--- config.mk ---
export PLATFORM = asap7
export DESIGN_NAME = iir_chan_sched
export DESIGN_NICKNAME = d
export VERILOG_FILES = /design/src/rtl/iir_chan_sched.sv
export SDC_FILE = /design/constraint.sdc
export NUM_CORES = 1
export LEC_CHECK = 0
export BUFFER_PORTS_ARGS = -buffer_cell BUFx3_ASAP7_75t_R
export CORE_MARGIN = 1
export CORE_UTILIZATION = 41
export CORNER = TC
export CTS_BUF_LIST = BUFx4_ASAP7_75t_R BUFx8_ASAP7_75t_R
export DETAILED_ROUTE_END_ITERATION = 16
export PLACE_DENSITY = 0.72
export SLEW_MARGIN = 10
export SYNTH_ARGS = -nofsm -noshare
export SYNTH_HDL_FRONTEND = slang
export SYNTH_SLANG_ARGS = --single-unit
--- constraint.sdc ---
# times in ps, capacitances in fF
create_clock -name clk -period 310 [get_ports clk]
set_clock_uncertainty 20 [all_clocks]
set_input_delay 62 -clock clk [delete_from_list [all_inputs] [get_ports clk]]
set_output_delay 62 -clock clk [all_outputs]
set_load 2 [all_outputs]
--- src/rtl/iir_chan_sched.sv ---
// iir_chan_sched: round-robin scheduler sharing one IIR engine among NCH sample sources
// Optional feature macro: IIR_SCHED_TIMEOUT_EN (engine watchdog, adds TIMEOUT parameter and err_timeout port)
// Ports:
//   clk, rst        clock, asynchronous active-low reset
//   ch_din/valid    per-channel samples (channel i at [i*DW +: DW]) and valids
//   ch_ready        per-channel holding buffer free
//   eng_din/ch      sample and channel tag to engine, stable from ISSUE through OUT
//   eng_din_valid   one-cycle engine start pulse
//   eng_dout/valid  engine result and its one-cycle strobe
//   dout/dout_ch    filtered sample and its channel, held until the next result
//   dout_valid      one-cycle result strobe
//   err_spurious    sticky: engine strobe while no sample was awaited
//   err_timeout     sticky: engine failed to answer within TIMEOUT cycles (macro only)
module iir_chan_sched #(
  parameter int NCH = 4,
  parameter int DW = 18,
  parameter int CW = 2
`ifdef IIR_SCHED_TIMEOUT_EN
  , parameter int TIMEOUT = 64
`endif
) (
  input  logic clk,
  input  logic rst,
  input  logic [NCH*DW-1:0] ch_din,
  input  logic [NCH-1:0] ch_valid,
  output logic [NCH-1:0] ch_ready,
  output logic [DW-1:0] eng_din,
  output logic [CW-1:0] eng_ch,
  output logic eng_din_valid,
  input  logic [DW-1:0] eng_dout,
  input  logic eng_dout_valid,
  output logic [DW-1:0] dout,
  output logic [CW-1:0] dout_ch,
  output logic dout_valid,
  output logic err_spurious
`ifdef IIR_SCHED_TIMEOUT_EN
  , output logic err_timeout
`endif
);
  typedef enum logic [1:0] {IDLE, ISSUE, WAIT, OUT} state_t;
  state_t state, nxt;
  logic [NCH-1:0] pend;
  logic [DW-1:0] bufs [NCH];
  logic [CW-1:0] rr_ptr, grant, nrr;
  logic any, issued, to_hit, done;
  assign any = |pend;
  assign ch_ready = ~pend;
  assign eng_din_valid = state == ISSUE;
  assign dout_valid = state == OUT;
  assign done = eng_dout_valid || to_hit;
  // highest offset first so the channel closest to rr_ptr is written last and wins
  always_comb begin
    grant = '0;
    for (int j = NCH-1; j >= 0; j--) begin
      if (pend[(int'(rr_ptr) + j) % NCH]) grant = CW'((int'(rr_ptr) + j) % NCH);
    end
  end
  assign nrr = (int'(grant) == NCH-1) ? '0 : grant + CW'(1);
  always_ff @(posedge clk or negedge rst) begin
    if (!rst) begin
      pend <= '0;
      for (int j = 0; j < NCH; j++) bufs[j] <= '0;
    end else begin
      for (int j = 0; j < NCH; j++) begin
        if (ch_valid[j] && ch_ready[j]) begin
          bufs[j] <= ch_din[j*DW +: DW];
          pend[j] <= 1'b1;
        end else if (state == ISSUE && int'(eng_ch) == j) begin
          pend[j] <= 1'b0;
        end
      end
    end
  end
  always_ff @(posedge clk or negedge rst) begin
    if (!rst) state <= IDLE;
    else state <= nxt;
  end
  always_comb begin
    nxt = state;
    case (state)
      IDLE:  nxt = any ? ISSUE : IDLE;
      ISSUE: nxt = WAIT;
      WAIT:  nxt = done ? OUT : WAIT;
      OUT:   nxt = IDLE;
      default: nxt = IDLE;
    endcase
  end
  // issued distinguishes a stale strobe from an abandoned pre-reset sample from a real protocol error
  always_ff @(posedge clk or negedge rst) begin
    if (!rst) begin
      rr_ptr <= '0;
      eng_ch <= '0;
      eng_din <= '0;
      dout <= '0;
      dout_ch <= '0;
      err_spurious <= 1'b0;
      issued <= 1'b0;
    end else begin
      if (state == IDLE && any) begin
        eng_ch <= grant;
        eng_din <= bufs[grant];
        rr_ptr <= nrr;
        issued <= 1'b1;
      end
      if (state == WAIT && done) begin
        dout <= eng_dout_valid ? eng_dout : '0;
        dout_ch <= eng_ch;
      end
      if (eng_dout_valid && (state == ISSUE || state == OUT || (state == IDLE && issued))) err_spurious <= 1'b1;
    end
  end
`ifdef IIR_SCHED_TIMEOUT_EN
  localparam int TW = $clog2(TIMEOUT);
  logic [TW-1:0] cnt;
  assign to_hit = state == WAIT && !eng_dout_valid && cnt == TW'(TIMEOUT-1);
  // counter is zero outside WAIT, so it restarts on every WAIT entry
  always_ff @(posedge clk or negedge rst) begin
    if (!rst) begin
      cnt <= '0;
      err_timeout <= 1'b0;
    end else begin
      cnt <= (state == WAIT) ? cnt + TW'(1) : '0;
      if (to_hit) err_timeout <= 1'b1;
    end
  end
`else
  assign to_hit = 1'b0;
`endif
endmodule

==> results.toml, run 1 <==
[status]
outcome = "finished clean"

[routing]
drc = 0
wl_m2_um = 776
routedWlPerCell_um = 1.88
m3WireLength_um = 1010
first_pass_iters = 4
wirelength_um = 2130
drt-vias-per-instance = 6.27
dr_wl_m4_um = 279
ant_nets = 0
drtIter0Drc = 225
vias = 7113

[die]
die_x_um = 16.5
core_um2 = 206
die_h_um = 16.5
initial_utilization_pct = 41.7
num_rows = 53
pin_count = 144
die_area_um2 = 272

[logic_synthesis]
yosys-top-cells-area = "DFFASRHQNx1 54%, AO21x1 10%, NOR2x1 9.2%"
synth-seq-cells = 122
async_reset_ff_share_pct = 100
synth_largest_area_cell = "DFFASRHQNx1"
yosysTopAreaCellShare_pct = 53.8
ys_warn_count = 1
synth_most_common_cell = "DFFASRHQNx1"
syn_inst = 553
synth.distinct_cells = 26
synth-main-ff-cell = "DFFASRHQNx1"
syn_area_um2 = 85.9
avgSynthCellArea_um2 = 0.155
synth.yosys.seq_area_share_pct = 53.8
synthTopCellsByCount = "122 x DFFASRHQNx1, 103 x AO21x1, 90 x NOR2x1"

[clock_network]
clk_latency_ps = 78
cts_tree = "done"
clock_path_buffers = 2
clk_pin_slew_ps = 15
cts_made_buffers = 17
root_buffer = "BUFx4"
cts_sinks = 122
htreeDepth = 4

[timing]
setup_slack_ps = 6.50
hold_ws_ps = 6.28
period_needed_ps = 304
relSlewSlack_pct = 67.9
fin_crit_sh_pct = 97.9
rsz0062_at_grt = "false"
setup_violations = 0
max_freq_mhz = 3290
tightestPinTransition_ps = 103
hold_viol = 0
slew_violations = 0

[placed_design]
io_buffers = 143
detailedPlace.worstSlack_ps = -2.26
place_hpwl_um = 1470
gp_congestion = 0.568
dpl.cell_count = 913

[critical_path]
r2r-end = "rr_ptr[1]"
path_class = "register to register"
rrSetupSlack_ps = 6
crit_fanout = 21
required_ps = 360
cp-end-kind = "register"
timing.rr.start = "pend[3]"
critPathArrivalTime_ps = 354
cp-start-kind = "register"
ff2ff_path_depth = 6

[final_layout]
area_growth_pct = 45.8
fin_nets = 1112
drive_above_1_share_pct = 45.7
diodes = 0
fillers = 1014
fin_util_pct = 60.7
instances_no_fill = 1134

[global_routing]
grt_max_degree = 37
grt_pass1_wl_um = 3290
grtUsageTotal_pct = 9.60
grt_overflow_total = 0
grt_pass1_vias = 6532

[power_and_ir_drop]
total_power_uw = 2920
ir_drop_v = 0.00679
p_leak_uw = 0.0867
powerDensity_nw_per_um2 = 23300

[min_path]
worstHoldPathType = "input port to async pin"

[flow_run]
maxCapViolations = 0
==> cell usage in the layout (no fill, tap or decap) <==
cell and count:
OAI21x1 2, AO21x1 103, NAND2x1 8, BUFx4 3
BUFx2 185, OR3x1 1, AO221x2 1, OR2x2 2
AO221x1 32, AND4x1 1, INVx5 2, AOI221x1 4
AOI22x1 16, NOR3x1 1, BUFx6f 13, INVx3 5
BUFx8 18, OA21x2 7, XOR2x2 1, INVx1 49
NOR2x1 90, INVx2 3, AND3x1 1, AND2x2 41
AO22x1 2, INVx4 2, XNOR2x2 1, BUFx3 165
TIEHIx1 122, OA211x2 20, OR4x1 4, OA221x2 1
DFFASRHQNx1 122
==> cells by family (layout without fill, tap and decap cells) <==
group	after synthesis	count (layout)	share of synthesized area [%]
AOI/OAI and AO/OA	188	188	24.1
xor gates and xnor gates	2	2	0.373
buffers and inverters	91	445	6.29
DFF	122	122	53.8
other	1	122	0.0509
and+or+nand+nor	149	149	15.3
==> how the worst max path moves through the flow <==
stage | start | end | slack [ps]
2_1_floorplan | pend[1] | eng_din[10] | -30
3_3_place_gp | pend[3] | eng_din[7] | 1
3_5_place_dp | pend[1] | eng_din[14] | -2
4_1_cts | pend[3] | eng_din[14] | 4
5_1_grt | pend[3] | rr_ptr[1] | 2
6_report | pend[3] | rr_ptr[1] | 6
==> routing by layer <==
layer	vias to the layer above	global-route usage (%)	share of wire, %
M1	2695	-	-
M2	3818	22.7	36
M3	521	18.5	47
M4	79	3.62	13
M5	0	2.56	3.2
M6	0	0	0
M7	-	0	0
==> power breakdown <==
part | total [uW] | internal (uW) | switching, uW
clock | 417 | 226 | 191
combinational | 1510 | 806 | 705
sequential | 990 | 803 | 187
total | 2920 | 1840 | 1080
==> repair_timing <==
item                                    in CTS  in global routing
resized for setup                            0                  1
setup buffers                                2                  2
hold buffers                               164                 21
endpoints found under the setup margin      15                 13
pin swaps                                    0                  0
hold endpoints to repair                   127                 21
==> critical path, stage by stage, from the launching register on <==
cell and delay [ps]:
DFFASRHQNx1 76, BUFx6f 29, NAND2x1 19, BUFx6f 27
OA21x2 51, XNOR2x2 46, OA21x2 23
==> sequential cells by signal, indices dropped and copies added, names as in the netlist, 2 cells and up <==
| signal | flops |
|---|---|
| dout_ch | 2 |
| eng_ch | 2 |
| eng_din | 18 |
| pend | 4 |
| state | 2 |
| rr_ptr | 2 |
| bufs | 72 |
| dout | 18 |
==> final cells by class <==
class	instances	area (um^2)	area share, %
flip-flops and latches	122	46.2	36.9
multi-input cells	339	34.3	27.4
repair buffers	363	29.8	23.8
tie cells	122	5.34	4.26
clock buffers	21	3.46	2.76
well taps	106	3.09	2.47
inverters	50	2.20	1.76
clock inverters	11	0.860	0.687
==> stage by stage <==
step           instance area (um^2)  setup TNS (ps)
3_3_place_gp                    107               0
6_report                        125               0
5_1_grt                         125               0
4_1_cts                         124               0
2_1_floorplan                  91.3            -273
3_5_place_dp                    107           -15.6
Note: power is estimated with default switching activity, not from simulation.
==> run 2, diff against run 1 <==
--- a/config.mk
+++ b/config.mk
@@ -7,11 +7,11 @@
 export LEC_CHECK = 0
 export BUFFER_PORTS_ARGS = -buffer_cell BUFx3_ASAP7_75t_R
 export CORE_MARGIN = 1
-export CORE_UTILIZATION = 41
+export CORE_UTILIZATION = 51
 export CORNER = TC
 export CTS_BUF_LIST = BUFx4_ASAP7_75t_R BUFx8_ASAP7_75t_R
 export DETAILED_ROUTE_END_ITERATION = 16
-export PLACE_DENSITY = 0.72
+export PLACE_DENSITY = 0.85
 export SLEW_MARGIN = 10
 export SYNTH_ARGS = -nofsm -noshare
 export SYNTH_HDL_FRONTEND = slang
==> run 2 against run 1 <==
Net effect: wire length up 2.8%; register-to-register slack got worse by 4 ps; cell count fell by 1.7%; sequential power hardly changed; hold slack worse by 1.2 ps; critical path type unchanged; worst setup slack got worse by 4.0 ps; critical endpoint is now eng_din[1]; first-iteration DRC count decreased by 5.8%; combinational power rose by 3%.
==> results.toml, run 2 (synthesized netlist as in run 1, its figures left out) <==
[timing]
relSlewSlack_pct = 50.0
rsz0062_at_grt = "true"
setup_violations = 0
tightestPinTransition_ps = 160
hold_viol = 0
max_freq_mhz = 3250
period_needed_ps = 308
slew_violations = 0
hold_ws_ps = 5.06
fin_crit_sh_pct = 99.2

[routing]
wirelength_um = 2190
drtIter0Drc = 212
first_pass_iters = 4
drt-vias-per-instance = 6.58
routedWlPerCell_um = 1.97
ant_nets = 0
drc = 0
m3WireLength_um = 1110
dr_wl_m4_um = 292
vias = 7341
wl_m2_um = 704

[clock_network]
clk_pin_slew_ps = 15
clock_path_buffers = 2
cts_tree = "done"
cts_sinks = 122
root_buffer = "BUFx4"
cts_made_buffers = 17
htreeDepth = 4
clk_latency_ps = 79

[global_routing]
grt_max_degree = 64
grt_pass1_vias = 6786
grt_pass1_wl_um = 3440
grt_overflow_total = 0
grtUsageTotal_pct = 11.8

[critical_path]
ff2ff_path_depth = 7
worstPathCellList = "BUFx3 > BUFx3 > AOI221x1 > BUFx3 > OA211x2 > AO21x1 > AOI221x1"
setup.worst_path.end = "eng_din[1]"
cp-start-kind = "register"
slowest_stage = "DFFASRHQNx1"
cp-end-kind = "register"
critPathArrivalTime_ps = 343
slowest_delay_ps = 69
rrSetupSlack_ps = 2
r2r-end = "eng_din[1]"
path_class = "register to register"
startpoint = "pend[3]"
timing.rr.start = "pend[3]"
required_ps = 346
critPathMostFrequentCell = "BUFx3"
crit_fanout = 4

[power_and_ir_drop]
ir_drop_v = 0.00905
p_leak_uw = 0.0868
total_power_uw = 2980
powerDensity_nw_per_um2 = 23800

[placed_design]
place_hpwl_um = 1430
gp_congestion = 0.568
io_buffers = 143

[status]
outcome = "finished clean"

[final_layout]
drive_above_1_share_pct = 45.3
fin_nets = 1109
layout_common_cells = "181 x BUFx2, 166 x BUFx3, 122 x DFFASRHQNx1, 122 x TIEHIx1, 103 x AO21x1"
top_register = "bufs"
fin_util_pct = 76.3
reg.largest.list = "bufs x72, dout x18, eng_din x18"
area_growth_pct = 45.3
diodes = 0
final_common_cell = "BUFx2"
largest_reg_flops = 72

[die]
die_h_um = 15.0
initial_utilization_pct = 52.5
die_x_um = 15.0
num_rows = 47
die_area_um2 = 224
pin_count = 144
core_um2 = 164

[min_path]
worstHoldPathType = "input port to register"

[flow_run]
maxCapViolations = 0
## run 2: timing repair
action	4_1_cts	5_1_grt
gates cloned	2	0
setup endpoints to repair	15	16
setup buffers	1	4
resized for setup	0	5
pin swaps	1	2
hold buffers	141	40
endpoints found under the hold margin	213	57
## run 2: per-layer routing
metal	share of wire (%)	vias up	global-route usage [%]
M5	4.0	0	4.07
M3	50	656	23.6
M7	0	-	0
M2	32	3908	26.7
M4	13	88	3.91
M1	-	2689	-
M6	0	0	0
## run 2: worst max-delay path: cells and delay by family (launching register included)
| kind | cells | cell delay (ps) |
|---|---|---|
| DFF | 1 | 69 |
| AOI/OAI and AO/OA | 4 | 110 |
| buffers and inverters | 3 | 85 |
## run 2: worst min path at each step
stage / startpoint / to / cells past startpoint
finish: ch_din[16] / bufs[70] / 3
global route: ch_din[16] / bufs[70] / 3
CTS: ch_din[3] / bufs[57] / 3
floorplan: rst / bufs[0] / 0
global placement: eng_din[16] / eng_din[16] / 1
detailed placement: eng_din[9] / eng_din[9] / 1
## run 2: final cells by class
type,instances,area [um^2]
inverter,50,2.20
timing repair buffer,358,29.3
clock buffer,26,4.33
tie,122,5.34
multi-input combinational,341,34.6
clock inverter,2,0.117
fill,673,38.9
tap,94,2.74
sequential,122,46.2
## run 2: stage by stage
step	cells	setup WS [ps]	TNS (ps)	instance area (um^2)
detailed placement	899	-1.77	-2.19	106
global route	1115	-1.25	-1.44	125
CTS	1071	0.621	0	121
floorplan	674	-30.0	-273	91.3
global placement	899	3.52	0	106
finish	1115	2.50	0	125
## run 2: where the power goes
group	total (uW)	switching [uW]	internal [uW]
clock	430	163	267
sequential	991	187	804
combinational	1550	737	817
total	2980	1090	1890
==> run 3, diff against run 2 <==
==> constraint.sdc (replaced) <==
# times in ps, capacitances in fF
create_clock -name clk -period 280 [get_ports clk]
set_clock_uncertainty 20 [all_clocks]
set_input_delay 56 -clock clk [delete_from_list [all_inputs] [get_ports clk]]
set_output_delay 56 -clock clk [all_outputs]
set_load 2 [all_outputs]
==> run 3 against run 2 <==
Net effect: the flow now finishes with violations (negative setup slack); power rose by 14%; wire length up 2.6%; non-clock buffer count grew 19; critical path depth decreased by 1; hold slack worse by 0.88 ps; register-to-register slack got worse by 26 ps; maximum frequency rose by 1.3%; cell count is 2.1% higher; clock-buffer cell count down 6; sequential cell count stayed put.
==> results.toml, run 3 (synthesized netlist as in run 1, its figures left out) <==
[clock_network]
clk_pin_slew_ps = 16
clk_latency_ps = 77
cts_sinks = 122
htreeDepth = 4
clock_path_buffers = 2
root_buffer = "BUFx4"
cts_made_buffers = 17
cts_tree = "done"

[power_and_ir_drop]
ir_drop_v = 0.00882
internal_power_uw = 2130
p_leak_uw = 0.0905
p_clk_share_pct = 13.5
total_power_uw = 3390
seqPwrFrac_pct = 32.2
powerDensity_nw_per_um2 = 26600
switching_share_pct = 37.2
comb_power_share_pct = 54.3
power.switching_uw = 1260

[timing]
max_freq_mhz = 3300
relSlewSlack_pct = 26.3
tightestPinTransition_ps = 236
hold_viol = 0
setup_slack_ps = -23.5
fin_crit_sh_pct = 108
rsz0062_at_grt = "true"
setup_violations = 20
slew_violations = 0
period_needed_ps = 303

[final_layout]
largest_reg_flops = 72
seq_area_um2 = 46.2
reg.largest.list = "bufs x72, dout x18, eng_din x18"
design_area_um2 = 127
layout_common_cells = "184 x BUFx2, 170 x BUFx3, 122 x DFFASRHQNx1, 122 x TIEHIx1, 103 x AO21x1"
top_register = "bufs"
multiInputGateArea_um2 = 34.8
fin_nets = 1129
fillers = 620
drive_above_1_share_pct = 46.8
diodes = 0
area_growth_pct = 48.1
final_common_cell = "BUFx2"

[critical_path]
timing.rr.start = "pend[1]"
cp_top_family = "compound AO/OA/AOI/OAI gates"
critPathArrivalTime_ps = 338
cp-end-kind = "register"
critPathBufInv = 1
cp-start-kind = "register"
worstPathCellList = "AO21x1 > AO221x2 > BUFx6f > OA211x2 > AO221x1 > AOI22x1"
ff2ff_path_depth = 6
slowest_delay_ps = 70
path_class = "register to register"
slowest_stage = "DFFASRHQNx1"
required_ps = 314
rrSetupSlack_ps = -23
crit_fanout = 6
r2r-end = "eng_din[2]"

[die]
die_h_um = 15.0
die_x_um = 15.0
num_rows = 47
pin_count = 144
initial_utilization_pct = 52.5
core_um2 = 164
die_area_um2 = 224

[routing]
wirelength_um = 2250
drtIter0Drc = 246
drt-vias-per-instance = 6.69
ant_nets = 0
drc = 0
routedWlPerCell_um = 1.98
vias = 7612
first_pass_iters = 4

[placed_design]
io_buffers = 143
placed_area_um2 = 108
gp_congestion = 0.591
place_hpwl_um = 1430
detailedPlace.worstSlack_ps = -19.5

[global_routing]
grt_pass1_wl_um = 3540
grtUsageTotal_pct = 12.2
grt_pass1_vias = 7148
grt_overflow_total = 0
grt_max_degree = 123

[status]
violations = "negative setup slack"
outcome = "complete, but fails checks"

[flow_run]
maxCapViolations = 0

[min_path]
worstHoldPathType = "input port to async pin"
-- run 3: cell type report --
class                           count  area share [%]
Inverter                           50            1.76
Sequential cell                   122            36.3
Timing Repair Buffer              377            24.9
Tap cell                           94            2.15
Tie cell                          122            4.19
Clock buffer                       20            2.69
Multi-Input combinational cell    342            27.3
Clock inverter                     11           0.676
-- run 3: timing repair --
action                                 4_1_cts  5_1_grt
cloned                                       1        3
setup endpoints to repair                   25       24
pin swaps                                    7        3
gates resized for setup                     12       11
hold buffers                               183        1
setup buffers                                6        2
endpoints found under the hold margin      214       10
-- run 3: power groups by stage --
stage / Clock, uW / Combinational, uW / Sequential, uW
floorplan: 0 / 1280 / 1060
global placement: 0 / 1630 / 1090
detailed placement: 0 / 1660 / 1090
CTS: 461 / 1760 / 1080
global route: 478 / 1910 / 1100
finish: 457 / 1840 / 1090
-- run 3: worst max path at each step --
| stage | from | to | slack (ps) | cells after the start |
|---|---|---|---|---|
| final | pend[1] | eng_din[2] | -23 | 6 |
| after global routing | pend[0] | eng_din[10] | -26 | 6 |
| after CTS | pend[1] | eng_din[10] | -14 | 6 |
| after detailed placement | pend[1] | eng_din[14] | -19 | 6 |
| after global placement | pend[1] | eng_din[15] | -15 | 6 |
| after floorplan | pend[1] | eng_din[10] | -60 | 8 |
-- run 3: stage by stage --
stage | TNS [ps] | std cells | hold WS, ps | utilization, %
after CTS | -214 | 1132 | 4.26 | 77.1
after detailed placement | -329 | 911 | 37.5 | 65.7
after floorplan | -830 | 674 | 14.8 | -
after global placement | -247 | 911 | 37.2 | 65.7
final | -348 | 1138 | 4.18 | 77.7
after global routing | -446 | 1138 | 4.24 | 77.7
-- run 3: layer usage --
layer	up-vias	GRT usage [%]	wire length (um)
M6	0	0	1
M4	94	3.34	305
M2	4091	27.5	716
M5	3	3.53	81
M1	2734	-	-
M7	-	0	0
M3	690	25.2	1150
-- run 3: worst register-to-register path, stage delays in order, from the launching register on --
cell and delay (ps):
DFFASRHQNx1 70, AO21x1 29, AO221x2 48, BUFx6f 26
OA211x2 37, AO221x1 34, AOI22x1 16
